--- config.mk ---
export PLATFORM = ihp-sg13g2
export DESIGN_NAME = v6_pulse_generator
export DESIGN_NICKNAME = d
export VERILOG_FILES = /design/src/rtl/v6_pulse_generator.sv
export SDC_FILE = /design/constraint.sdc
export NUM_CORES = 1
export LEC_CHECK = 0
export BUFFER_PORTS_ARGS = -buffer_cell sg13g2_buf_2
export CAP_MARGIN = 5
export CORE_UTILIZATION = 40
export CTS_CLUSTER_SIZE = 8
export DETAILED_ROUTE_END_ITERATION = 16
export GPL_ROUTABILITY_DRIVEN = 0
export HOLD_SLACK_MARGIN = 0.15
export PLACE_DENSITY_LB_ADDON = 0.2
export SETUP_SLACK_MARGIN = 0.2
export SYNTH_ARGS = -nofsm -noshare
export SYNTH_HDL_FRONTEND = slang
export SYNTH_SLANG_ARGS = --single-unit
--- constraint.sdc ---
create_clock -name clk -period 2.8 [get_ports clk]
set_input_delay 0.7 -clock clk [delete_from_list [all_inputs] [get_ports clk]]
set_output_delay 0.7 -clock clk [all_outputs]
set_load 0.05 [all_outputs]
--- src/rtl/v6_pulse_generator.sv ---
// Synthetic detector-pulse source: linear rise, exponential decay on a fixed baseline.
// Feeds the trapezoidal shaper in place of an ADC; supports pile-up and periodic auto-trigger.
module v6_pulse_generator #(
  parameter int SIZE_ADC_DATA = 12,
  parameter int BASELINE      = 100,
  parameter int RISE_SHIFT    = 2,
  parameter int DECAY_SHIFT   = 4,
  parameter int FRAC          = 8,
  parameter int PERIOD        = 1000
) (
  input  logic                     clk,
  input  logic                     reset,
  input  logic                     trigger,
  input  logic [SIZE_ADC_DATA-1:0] amplitude,
  input  logic                     auto_en,
  output logic [SIZE_ADC_DATA-1:0] output_data,
  output logic                     busy,
  output logic                     pulse_start,
  output logic                     dropped
);

  localparam int W  = SIZE_ADC_DATA + FRAC;
  localparam int CW = $clog2(PERIOD);

  localparam logic [W-1:0]             ACC_MAX   = {{SIZE_ADC_DATA{1'b1}}, {FRAC{1'b0}}};
  localparam logic [RISE_SHIFT:0]      RISE_LAST = (RISE_SHIFT+1)'(2**RISE_SHIFT - 1);
  localparam logic [CW-1:0]            PER_LAST  = CW'(PERIOD - 1);
  localparam logic [SIZE_ADC_DATA:0]   BASE_EXT  = (SIZE_ADC_DATA+1)'(BASELINE);
  localparam logic [SIZE_ADC_DATA:0]   OUT_MAX   = {1'b0, {SIZE_ADC_DATA{1'b1}}};

  typedef enum logic [1:0] {
    IDLE,
    RISE,
    DECAY
  } state_t;

  state_t                     state, state_nxt;
  logic [W-1:0]               acc, acc_nxt;
  logic [W-1:0]               target, target_nxt;
  logic [W-1:0]               step, step_nxt;
  logic [RISE_SHIFT:0]        rise_cnt, rise_cnt_nxt;
  logic [CW-1:0]              per_cnt;
  logic                       auto_fire;
  logic                       trg;
  logic                       accept;
  logic                       ps_nxt, dr_nxt;

  logic [W-1:0]               amp_ext;
  logic [W:0]                 pile_sum;
  logic [W-1:0]               target_new;
  logic [W:0]                 rise_sum;
  logic [W-1:0]               rise_val;
  logic [SIZE_ADC_DATA-1:0]   acc_int;
  logic [SIZE_ADC_DATA:0]     out_sum;
  logic [SIZE_ADC_DATA-1:0]   out_nxt;

  // Auto-trigger counter only advances while enabled; disabling restarts it from zero.
  always_ff @(posedge clk) begin
    if (reset || !auto_en) begin
      per_cnt <= '0;
    end else if (per_cnt == PER_LAST) begin
      per_cnt <= '0;
    end else begin
      per_cnt <= per_cnt + 1'b1;
    end
  end

  assign auto_fire = auto_en && (per_cnt == PER_LAST);
  assign trg       = trigger | auto_fire;

  // Datapath helpers: one extra bit on sums so clamping sees true overflow.
  always_comb begin
    amp_ext    = {amplitude, {FRAC{1'b0}}};
    pile_sum   = {1'b0, acc} + {1'b0, amp_ext};
    target_new = (pile_sum > {1'b0, ACC_MAX}) ? ACC_MAX : pile_sum[W-1:0];
    rise_sum   = {1'b0, acc} + {1'b0, step};
    rise_val   = (rise_sum > {1'b0, target}) ? target : rise_sum[W-1:0];
    acc_int    = acc[W-1:FRAC];
    out_sum    = BASE_EXT + {1'b0, acc_int};
    out_nxt    = (out_sum > OUT_MAX) ? OUT_MAX[SIZE_ADC_DATA-1:0] : out_sum[SIZE_ADC_DATA-1:0];
  end

  always_comb begin
    state_nxt    = state;
    acc_nxt      = acc;
    target_nxt   = target;
    step_nxt     = step;
    rise_cnt_nxt = rise_cnt;
    ps_nxt       = 1'b0;
    dr_nxt       = 1'b0;
    accept       = 1'b0;

    case (state)
      IDLE: begin
        accept = trg;
      end
      RISE: begin
        dr_nxt       = trg;
        rise_cnt_nxt = rise_cnt + 1'b1;
        if (rise_cnt == RISE_LAST) begin
          acc_nxt   = target;
          state_nxt = DECAY;
        end else begin
          acc_nxt = rise_val;
        end
      end
      DECAY: begin
        if (trg) begin
          accept = 1'b1;
        end else if (acc_int == '0) begin
          acc_nxt   = '0;
          state_nxt = IDLE;
        end else begin
          acc_nxt = acc - (acc >> DECAY_SHIFT);
        end
      end
      default: begin
        state_nxt = IDLE;
      end
    endcase

    // Pile-up shares the idle accept path: the new rise starts from whatever acc holds.
    if (accept) begin
      state_nxt    = RISE;
      target_nxt   = target_new;
      step_nxt     = amp_ext >> RISE_SHIFT;
      rise_cnt_nxt = '0;
      ps_nxt       = 1'b1;
    end
  end

  always_ff @(posedge clk) begin
    if (reset) begin
      state       <= IDLE;
      acc         <= '0;
      target      <= '0;
      step        <= '0;
      rise_cnt    <= '0;
      output_data <= BASE_EXT[SIZE_ADC_DATA-1:0];
      pulse_start <= 1'b0;
      dropped     <= 1'b0;
    end else begin
      state       <= state_nxt;
      acc         <= acc_nxt;
      target      <= target_nxt;
      step        <= step_nxt;
      rise_cnt    <= rise_cnt_nxt;
      output_data <= out_nxt;
      pulse_start <= ps_nxt;
      dropped     <= dr_nxt;
    end
  end

  assign busy = (state != IDLE);

endmodule

Word-level counts from Yosys, hierarchy flattened
Index checks and enable logic that the tools add are counted.
{ "word_totals": {"regBits": 81, "word_cells": 63, "in_bits": 16, "output_inout_bits": 15} }
{ "classes": {"n_bitwise": 3, "n_mux": 15, "eq_ne": 11, "magnitude_cmp": 3, "addsub": 6, "reduce_logical": 14} }
{ "op_table": {"columns": ["operator", "n"], "rows": [
  ["2-to-1 mux 20 bit", 5],
  ["case mux 20 bit (2 select lines)", 1],
  ["adder 20 x 18 -> 21 bit", 1],
  ["adder 20 x 20 -> 21 bit", 1],
  ["greater-than comparator 21 x 20 -> 1 bit", 1],
  ["greater-than comparator 21 x 20 -> 1 bit, second input constant", 1],
  ["subtractor 20 x 16 -> 20 bit", 1],
  ["adder 7 x 12 -> 13 bit, first input constant", 1],
  ["greater-than comparator 13 x 12 -> 1 bit, second input constant", 1],
  ["logical NOT 12 bit", 1],
  ["2-to-1 mux 12 bit", 1],
  ["adder 10 x 1 -> 10 bit, second input constant", 1],
  ["equality test 10 bit, second input constant", 1],
  ["!= test 3 bit, second input constant", 3],
  ["!= test 2 bit, second input constant", 4],
  ["AND reduction 4 bit", 2],
  ["OR reduction 2 bit", 4],
  ["2-to-1 mux 2 bit", 3],
  ["case mux 2 bit (3 select lines)", 1],
  ["nonzero test 2 bit", 2],
  ["adder 3 x 1 -> 3 bit, second input constant", 1],
  ["equality test 3 x 2 -> 1 bit, second input constant", 1],
  ["2-to-1 mux 1 bit", 3],
  ["equality test 2 x 1 -> 1 bit, second input constant", 1],
  ["9 further kinds", 10]
]} }

Depth between registers and ports, before layout
Gate-level depths: netlist (run 1).
{ "depth": {"ltp_word": 7, "depth_mapped": 18, "mapped_depth_nobuf": 12} }

Worst setup path before layout (run 1)
Ideal clock, no wire load.
{ "synth_path": {"kind": "input -> register", "startpoint": "input port amplitude[1]", "endpoint": "register target[10]", "path_slack_ps": 425, "path_buffers": 1, "arrival_ps": 2247, "path_stages": 13, "t_required_ps": 2672, "setup_ps": 128, "path_cell_list": "or2_1 > a221oi_1 > o21ai_1 > a221oi_1 > nor2_1 > xnor2_1 > nor4_1 > nor2b_1 > a22oi_1 > o21ai_1 > nand3_1 > buf_2 > o21ai_1"} }
{ "synth_between": {"elab_chain_cells": 3} }
{ "synth_rtl": {"columns": ["element", "line", "source"], "rows": [
  ["start, declared", "14", "input logic [SIZE_ADC_DATA-1:0] amplitude,"],
  ["adder 20 x 20 -> 21 bit *", "74", "pile_sum = {1'b0, acc} + {1'b0, amp_ext};"],
  ["greater-than comparator 21 x 20 -> 1 bit", "75", "target_new = (pile_sum > {1'b0, ACC_MAX}) ? ACC_MAX : pile_sum[W-1:0];"],
  ["2-to-1 mux 20 bit *", "75", null],
  ["end signal, assigned", "145", "target <= target_nxt;"],
  ["end, declared", "39", "logic [W-1:0] target, target_nxt;"]
]} }
Mark *: on every way between the ends. The rest lies on a longest branch, timed or not.
A chain may end at the register's enable or synchronous reset.

Worst setup path after layout (run 1)
{ "layout_path": {"startpoint": "register acc[9]", "endpoint": "register acc[16]"} }
{ "layout_between": {"elab_chain_cells": 5, "word_cells_on_any_way": 9, "cone_classes": "add/sub (2); order compare (1); mux (5); reduce/logical (1)"} }
{ "layout_rtl": {"columns": ["element", "line", "source"], "rows": [
  ["start, declared", "38", "logic [W-1:0] acc, acc_nxt;"],
  ["start signal, assigned", "144", "acc <= acc_nxt;"],
  ["adder 20 x 18 -> 21 bit", "76", "rise_sum = {1'b0, acc} + {1'b0, step};"],
  ["greater-than comparator 21 x 20 -> 1 bit", "77", "rise_val = (rise_sum > {1'b0, target}) ? target : rise_sum[W-1:0];"],
  ["2-to-1 mux 20 bit", "77", null],
  ["2-to-1 mux 20 bit", "100", "if (rise_cnt == RISE_LAST) begin"],
  ["case mux 20 bit (2 select lines) *", "93", "case (state)"]
]} }
Mark *: on every way between the ends. The rest lies on a longest branch, timed or not. The select of a mux whose other input is x is not followed.

==> key figures, run 1 <==
Timing
  – Endpoints failing setup: 0
  – WHS: 0.299 ns
  – Final Cycle Share: 86.1%
  – Final Skew: 0.0284 ns
  – Max-fanout violation count: 1
  – Max Fclk: 0.415 GHz
  – Post-route setup TNS: 0 ns
  – Post-route setup slack: 0.390 ns
  – Slew HR: 83.7%
  – RSZ-0062 raised after global routing: true
  – Fin crit period: 2.41 ns
  – Max Slew Vio Count: 0
  – Worst Tran Pin Value: 0.408 ns
  – Final hold viol count: 0

Clock tree
  – Post-CTS Hold Fix Bufs: 0
  – Clock Sinks: 81
  – CTS max path bufs: 2
  – H-Tree Depth: 4
  – CTS tree: done
  – CTS Buf Count: 17
  – CTS Root Cell: buf_8
  – Clock latency on the worst-skew pair: 0.32 ns
  – Clk slew on worst S/H paths: 0.03 ns

Yosys
  – Area contributors post-synth: dfrbpq_1, a21oi_1, xnor2_1
  – Mapped Area: 0.0126 sq mm
  – Register area share after synthesis: 31.5%
  – Top-area cell type share of the netlist area: 31.5%
  – Most frequent cells after synthesis: nand2_1, a21oi_1, nor2_1, dfrbpq_1, o21ai_1
  – Synthesized instance count: 980
  – Most frequent cell after synthesis: nand2_1
  – Area leader, netlist: dfrbpq_1
  – Synth cell types: 34
  – Mean post-synth cell area: 12.8 sq um
  – Synth warn: 1
  – Yosys reg bits: 81
  – Predominant post-synthesis flop cell: dfrbpq_1

Final layout
  – Filler Cell Count: 1976
  – Fraction of layout cells with a size suffix above 1: 6.43%
  – N_diodes: 0
  – Final nets: 1138
  – Multi-input gate area: 0.00755 sq mm
  – Layout area overhead: 13.1%
  – FF/Latch Area: 0.00397 sq mm

Routing
  – 1st-iter DRT viols: 410
  – Vias/cell: 6.13
  – Routed wire length: 27600 um
  – Avg WL per Cell: 24.3 um
  – Routed Antenna Nets: 0
  – Detailed Routing Iterations Pass 1: 5
  – Remaining DRCs: 0
  – Vias: 6955

Global routing
  – Pin count of the biggest net entering global routing: 17
  – First-pass GRT wire length: 43700 um
  – Vias in the first global route: 7002
  – Initial antenna violation count: 0
  – GR Util All Layers: 8.32%
  – Grt total ovfl: 0

Run status
  – Outcome: finished with violations
  – Failing checks: fanout limit

Die
  – Num rows: 46
  – Tapcells: 0
  – Initial core utilization: 41.0%
  – Core Footprint: 0.0307 sq mm
  – Die area: 0.0451 sq mm
  – Die W: 212 um
  – Die Y: 212 um
  – Boundary pin count: 31

Critical path
  – Critical path's top delay family: compound AO/OA/AOI/OAI gates
  – Worst stage delay on the critical path: 0.27 ns
  – Crit-path cells: xnor2_1 -> a21oi_1 -> nand3_1 -> buf_2 -> a21oi_2 -> a221oi_1 -> buf_1 -> xnor2_1 -> a22oi_1 -> and2_1 -> nand4_1 -> buf_2 -> buf_1 -> nand2_2 -> mux2_1 -> a221oi_1
  – Top fanout value on the critical path: 7
  – Max stage delay cell, worst path: dfrbpq_1
  – Setup CP Type: flip-flop to flip-flop
  – Data required time of the critical path: 2.98 ns
  – Startpoint types: flip-flop
  – Crit end category: flip-flop
  – CP Buf/Inv Count: 4
  – Critical Path AT: 2.59 ns

Run
  – Maxcap violations: 0

Power
  – Peak supply drop: 5.19 mV
  – P per Cell Area: 309 mW/mm^2
  – Leakage Power: 1.07 uW

Place
  – I/O Buffers: 30
  – Place WS: 0.0631 ns
  – Post-DP HPWL: 21900 um

Worst hold path
  – Hold Crit Class: flip-flop to flip-flop
final timing paths:
path,start,endpoint,slack (ns),cells after the start
min reg2reg,per_cnt[0]$_SDFF_PP0_,per_cnt[0]$_SDFF_PP0_,0.30,1
min,per_cnt[0]$_SDFF_PP0_,per_cnt[0]$_SDFF_PP0_,0.30,1
max reg2reg,acc[9]$_SDFFE_PP0P_,acc[16]$_SDFFE_PP0P_,0.39,16
max,acc[9]$_SDFFE_PP0P_,acc[16]$_SDFFE_PP0P_,0.39,16
layout make-up:
type                    instances  share of cell area [%]
inverters                      54                    2.07
flip-flops and latches         81                    27.9
repair buffers                127                    6.99
multi-input cells             760                    53.1
tie cells                      81                    4.13
clock inverters                15                   0.574
clock buffers                  17                    5.27
metal layers:
metal / track usage, % / routed length (um)
Metal5: 0 / 58
Metal4: 0 / 926
Metal3: 14.7 / 13600
Metal2: 19.0 / 13100
through the flow:
stage                     util, %  instance area [sq um]  power (uW)  cells
after floorplan                 -                  13200        2770   1060
after global placement       43.0                  13200        3030   1083
after detailed placement     43.0                  13200        3030   1083
after CTS                    45.7                  14000        4350   1115
after global routing         46.3                  14200        4630   1135
final                        46.3                  14200        4400   1135
cell families after synthesis:
logic type	synth area share, %
buf+inv	8.67
compound gates	20.7
mux	0.865
xor+xnor	9.46
simple gates	28.7
other cells	0.0577
flops	31.5
report_power, final:
part	internal, uW	switching, uW
clock network	874	430
registers	1680	71.0
logic	540	803
layout by cell type (no fill, tap or decap), drive strengths merged, types with 24 or more instances in the layout:
cell type  count
nor3          37
buf          144
nor2          98
xnor2         53
o21ai         73
a21oi        105
nand3         47
dfrbpq        81
and2          24
inv           69
nand2b        25
a221oi        31
tiehi         81
nand2        103
a21o          25
xor2          29
state kept, by name, summed over array words and instances (netlist names):
| signal | flops |
|---|---|
| dropped | 1 |
| acc | 20 |
| step | 12 |
| output_data | 12 |
| target | 20 |
| pulse_start | 1 |
| state | 2 |
| rise_cnt | 3 |
| per_cnt | 10 |
what timing repair did:
item / 4_1_cts / 5_1_grt
setup endpoints to repair: 0 / 29
gates resized for setup: 0 / 17
setup buffers: 0 / 20
Power figures use the tool's default switching activity.
==> inputs of run 2 (changes only) <==
--- a/config.mk
+++ b/config.mk
@@ -8,6 +8,7 @@
 export BUFFER_PORTS_ARGS = -buffer_cell sg13g2_buf_2
 export CAP_MARGIN = 5
 export CORE_UTILIZATION = 40
+export CTS_BUF_LIST = sg13g2_buf_4
 export CTS_CLUSTER_SIZE = 8
 export DETAILED_ROUTE_END_ITERATION = 16
 export GPL_ROUTABILITY_DRIVEN = 0
==> constraint.sdc (replaced) <==
create_clock -name clk -period 2.8 [get_ports clk]
set_input_delay 0.7 -clock clk [delete_from_list [all_inputs] [get_ports clk]]
set_output_delay 0.7 -clock clk [all_outputs]
set_load 0.005 [all_outputs]
==> key figures, run 2 (same netlist as run 1, synthesis figures left out) <==
Timing
  – Slew HR: 84.1%
  – Fin crit period: 2.43 ns
  – Max Fclk: 0.411 GHz
  – Endpoints failing setup: 0
  – Final Cycle Share: 86.9%
  – Final Skew: 0.0126 ns
  – WHS: 0.306 ns
  – Post-route setup TNS: 0 ns
  – Worst Tran Pin Value: 0.399 ns
  – Max-fanout violation count: 1
  – RSZ-0062 raised after global routing: false
  – Max Slew Vio Count: 0
  – Final hold viol count: 0

Global routing
  – GR Util All Layers: 8.32%
  – Grt total ovfl: 0
  – Initial antenna violation count: 0
  – First-pass GRT wire length: 43700 um
  – Pin count of the biggest net entering global routing: 17
  – Vias in the first global route: 7006

Die
  – Die Y: 212 um
  – Core Footprint: 0.0307 sq mm
  – Boundary pin count: 31
  – Die area: 0.0451 sq mm
  – Tapcells: 0
  – Die W: 212 um
  – Initial core utilization: 41.0%
  – Num rows: 46

Critical path
  – Worst stage delay on the critical path: 0.25 ns
  – Crit end category: flip-flop
  – Max stage delay cell, worst path: dfrbpq_1
  – Top fanout value on the critical path: 6
  – FF-to-FF Start: acc[14]$_SDFFE_PP0P_
  – Startpoint types: flip-flop
  – Data required time of the critical path: 2.97 ns
  – Reg2reg setup slack: 0.37 ns
  – Crit-path cells: a22oi_1 -> o21ai_1 -> a221oi_1 -> o21ai_1 -> a221oi_1 -> buf_2 -> nand2b_1 -> o21ai_1 -> or2_1 -> a21oi_2 -> buf_1 -> nand3_1 -> a21o_1 -> a221oi_1
  – Setup CP Type: flip-flop to flip-flop
  – Reg2reg end: acc[7]$_SDFFE_PP0P_
  – Worst setup endpoint: acc[7]$_SDFFE_PP0P_
  – Worst setup path start: acc[14]$_SDFFE_PP0P_
  – Critical Path AT: 2.60 ns
  – Cells on worst reg2reg path: 14

Final layout
  – Fin util: 44.4%
  – Final nets: 1129
  – Design area: 0.0136 sq mm
  – Multi-input gate area: 0.00755 sq mm
  – Filler Cell Count: 2016
  – Fraction of layout cells with a size suffix above 1: 5.95%
  – Finished Layout Cells: 1126
  – Largest registers: acc (20), target (20)
  – FF/Latch Area: 0.00397 sq mm
  – Most frequent cells in the layout: nand2_1, a21oi_1, nor2_1
  – Layout area overhead: 8.51%
  – Most common cell after layout, fill and taps aside: nand2_1
  – N_diodes: 0

Clock tree
  – CTS max path bufs: 2
  – CTS tree: done
  – Clk slew on worst S/H paths: 0.06 ns
  – Clock latency on the worst-skew pair: 0.31 ns
  – Clock Sinks: 81
  – CTS Buf Count: 17
  – H-Tree Depth: 4
  – Post-CTS Hold Fix Bufs: 0
  – CTS Root Cell: buf_4

Power
  – P per Cell Area: 264 mW/mm^2
  – Peak supply drop: 3.03 mV
  – Leakage Power: 1.09 uW

Place
  – Post-DP HPWL: 21900 um
  – Placed Cells: 1083
  – DP Area: 0.0132 sq mm
  – I/O Buffers: 30

Routing
  – Vias/cell: 6.09
  – Detailed Routing Iterations Pass 1: 4
  – Avg WL per Cell: 24.5 um
  – Routed wire length: 27600 um
  – Routed Antenna Nets: 0
  – Vias: 6852
  – 1st-iter DRT viols: 401
  – Remaining DRCs: 0

Run status
  – Failing checks: fanout limit
  – Outcome: finished with violations

Worst hold path
  – Hold Crit Class: flip-flop to flip-flop

Run
  – Maxcap violations: 0
==> run 2: worst max-delay path, delay by kind of cell (launching register included) <==
family	cells	cell delay [ns]
flops	1	0.25
simple gates	3	0.38
compound gates	9	1.31
buf+inv	2	0.36
==> run 2: metrics by stage <==
step | worst slack [ns] | total power [uW]
finish | 0.368 | 3610
global placement | 0.119 | 3010
global route | 0.195 | 3810
floorplan | 0.425 | 2750
CTS | 0.209 | 3570
detailed placement | 0.0631 | 3010
==> run 2: layout make-up <==
cell class / count / share of cell area [%]
Tie cell: 81 / 4.31
Multi-Input combinational cell: 760 / 55.3
Clock buffer: 17 / 1.81
Sequential cell: 81 / 29.1
Inverter: 54 / 2.15
Timing Repair Buffer: 118 / 6.75
Clock inverter: 15 / 0.598
==> run 2: how the worst min path moves through the flow <==
stage,start,to,depth (start not counted)
after floorplan,per_cnt[0]$_SDFF_PP0_,per_cnt[0]$_SDFF_PP0_,1
after global placement,per_cnt[0]$_SDFF_PP0_,per_cnt[0]$_SDFF_PP0_,1
after detailed placement,per_cnt[0]$_SDFF_PP0_,per_cnt[0]$_SDFF_PP0_,1
after CTS,per_cnt[0]$_SDFF_PP0_,per_cnt[0]$_SDFF_PP0_,1
after global routing,per_cnt[0]$_SDFF_PP0_,per_cnt[0]$_SDFF_PP0_,1
final,per_cnt[0]$_SDFF_PP0_,per_cnt[0]$_SDFF_PP0_,1
==> run 2: power by group <==
part,total [uW],switching [uW],internal (uW)
registers,1740,71.4,1670
logic,1310,779,529
clock network,554,315,238
==> run 2: per-layer routing <==
layer | vias up | track usage (%) | wire length (um)
Metal1 | 3614 | - | -
Metal2 | 3124 | 19.0 | 13600
Metal3 | 111 | 14.7 | 13500
Metal4 | 3 | 0 | 562
Metal5 | - | 0 | 16
==> run 2: what timing repair did <==
action | 4_1_cts | 5_1_grt
setup buffers | 0 | 11
setup endpoints to repair | 0 | 18
resized for setup | 0 | 11
==> inputs of run 3 (changes only) <==
==> constraint.sdc (replaced) <==
create_clock -name clk -period 2.28 [get_ports clk]
set_input_delay 0.57 -clock clk [delete_from_list [all_inputs] [get_ports clk]]
set_output_delay 0.57 -clock clk [all_outputs]
set_load 0.005 [all_outputs]
==> key figures, run 3 (same netlist as run 1, synthesis figures left out) <==
Die
  – Core Footprint: 0.0307 sq mm
  – Die W: 212 um
  – Num rows: 46
  – Tapcells: 0
  – Initial core utilization: 41.0%
  – Die area: 0.0451 sq mm
  – Boundary pin count: 31
  – Die Y: 212 um

Power
  – Peak supply drop: 8.63 mV
  – Tot Pwr: 4720 uW
  – P per Cell Area: 316 mW/mm^2
  – Leakage Power: 1.02 uW

Critical path
  – Critical Path AT: 2.39 ns
  – Top fanout value on the critical path: 4
  – Max stage delay cell, worst path: and4_1
  – Setup CP Type: flip-flop to flip-flop
  – Reg2reg setup slack: 0.02 ns
  – Cells on worst reg2reg path: 15
  – Startpoint types: flip-flop
  – Crit-path cells: buf_1 -> a21o_1 -> a21o_1 -> nor2_2 -> a21oi_2 -> a221oi_1 -> buf_2 -> nor3_2 -> o21ai_1 -> and4_1 -> a21o_2 -> buf_2 -> o21ai_1 -> a21o_1 -> a221oi_1
  – Crit end category: flip-flop
  – Reg2reg end: acc[7]$_SDFFE_PP0P_
  – FF-to-FF Start: acc[9]$_SDFFE_PP0P_
  – Critical path's top delay family: compound AO/OA/AOI/OAI gates
  – Crit-path most repeated cell: a21o_1
  – Critical path depth: 15
  – CP Buf/Inv Count: 3
  – Worst stage delay on the critical path: 0.22 ns
  – Data required time of the critical path: 2.41 ns

Worst hold path
  – Hold Crit Class: flip-flop to flip-flop
  – Endpoint, Worst Hold: per_cnt[0]$_SDFF_PP0_
  – Hold path depth: 1
  – Min-delay src: per_cnt[0]$_SDFF_PP0_

Timing
  – RSZ-0062 raised after global routing: true
  – Max Slew Vio Count: 0
  – Max-fanout violation count: 1
  – Final Skew: 0.00845 ns
  – Max Fclk: 0.442 GHz
  – Slew HR: 84.5%
  – Fin crit period: 2.26 ns
  – Final hold viol count: 0
  – WHS: 0.311 ns
  – Post-route setup TNS: 0 ns
  – Worst Tran Pin Value: 0.387 ns
  – Endpoints failing setup: 0
  – Final Cycle Share: 99.3%

Global routing
  – GR Util All Layers: 8.49%
  – First-pass GRT wire length: 44600 um
  – Grt total ovfl: 0
  – Vias in the first global route: 7235
  – Initial antenna violation count: 0
  – Pin count of the biggest net entering global routing: 17

Routing
  – Wl on Metal2: 13800 um
  – Vias/cell: 5.86
  – Remaining DRCs: 0
  – Detailed Routing Iterations Pass 1: 5
  – 1st-iter DRT viols: 414
  – Routed Antenna Nets: 0
  – Routed wire length: 28600 um
  – DR WL Metal4: 1080 um
  – Routed wl Metal3: 13700 um
  – DR top layer: Metal5
  – Vias: 7328
  – Avg WL per Cell: 22.8 um

Final layout
  – Layout area overhead: 19.0%
  – N_diodes: 0
  – Most frequent cells in the layout: buf_1, nand2_1, nor2_1
  – Fraction of layout cells with a size suffix above 1: 11.1%
  – Most common cell after layout, fill and taps aside: buf_1
  – Largest registers: acc (20), target (20)
  – Fin util: 48.7%
  – Filler Cell Count: 1954
  – Final nets: 1254

Clock tree
  – CTS tree: done
  – Post-CTS Hold Fix Bufs: 0
  – Clock latency on the worst-skew pair: 0.30 ns
  – CTS max path bufs: 2
  – CTS Buf Count: 17
  – Clock Sinks: 81
  – CTS Root Cell: buf_4
  – Clk slew on worst S/H paths: 0.05 ns
  – H-Tree Depth: 4

Place
  – I/O Buffers: 30
  – Post-DP HPWL: 22800 um

Run status
  – Failing checks: fanout limit
  – Outcome: finished with violations

Run
  – Maxcap violations: 0
run 3: cell types whose count changed in the layout (fill, tap and decap cells not counted), sizes merged:
cell  before  now
buf      135  260
run 3: report_power, final:
| group | total, uW | internal (uW) | switching, uW |
|---|---|---|---|
| sequential | 2130 | 2060 | 74.4 |
| combinational | 1940 | 876 | 1060 |
| clock | 657 | 292 | 364 |
run 3: how the worst max path moves through the flow:
stage,slack [ns],to,start
after global routing,-0.14,acc[16]$_SDFFE_PP0P_,acc[9]$_SDFFE_PP0P_
after CTS,0.04,acc[7]$_SDFFE_PP0P_,acc[14]$_SDFFE_PP0P_
after detailed placement,-0.15,target[1]$_SDFFE_PP0P_,amplitude[1]
final,0.02,acc[7]$_SDFFE_PP0P_,acc[9]$_SDFFE_PP0P_
after floorplan,0.06,target[4]$_SDFFE_PP0P_,amplitude[1]
after global placement,-0.11,target[18]$_SDFFE_PP0P_,amplitude[1]
run 3: repair_timing:
action                                 in CTS  in global routing
setup endpoints to repair                  40                 51
setup buffers                              19                 18
resized for setup                          32                 37
endpoints found under the hold margin       0                  0
pin swaps                                  41                 48
run 3: layer usage:
metal   track usage, %  vias up
Metal4           0.177        2
Metal3            14.9      178
Metal1               -     3871
Metal2            19.3     3277
Metal5               0        -
run 3: metrics by stage:
stage          std cells  setup WS (ns)  cell area, sq um
5_1_grt             1251         -0.140             15000
2_1_floorplan       1060         0.0557             13200
3_3_place_gp        1182         -0.112             14000
4_1_cts             1233         0.0404             14600
3_5_place_dp        1182         -0.151             14000
6_report            1251         0.0157             15000
run 3: cell type report:
type / instances / area, sq um / area share, %
Multi-Input combinational cell: 760 / 7740 / 51.7
Sequential cell: 81 / 3980 / 26.6
Timing Repair Buffer: 243 / 2040 / 13.7
Tie cell: 81 / 588 / 3.93
Inverter: 54 / 294 / 1.96
Clock buffer: 17 / 247 / 1.65
Clock inverter: 15 / 81.6 / 0.545
run 3: worst register-to-register path: cells and delay by family, from the launching register on:
family | cells | stage delay (ns)
buffers and inverters | 3 | 0.32
flip-flops | 1 | 0.20
AO/OA/AOI/OAI | 9 | 1.20
AND/OR/NAND/NOR | 3 | 0.36
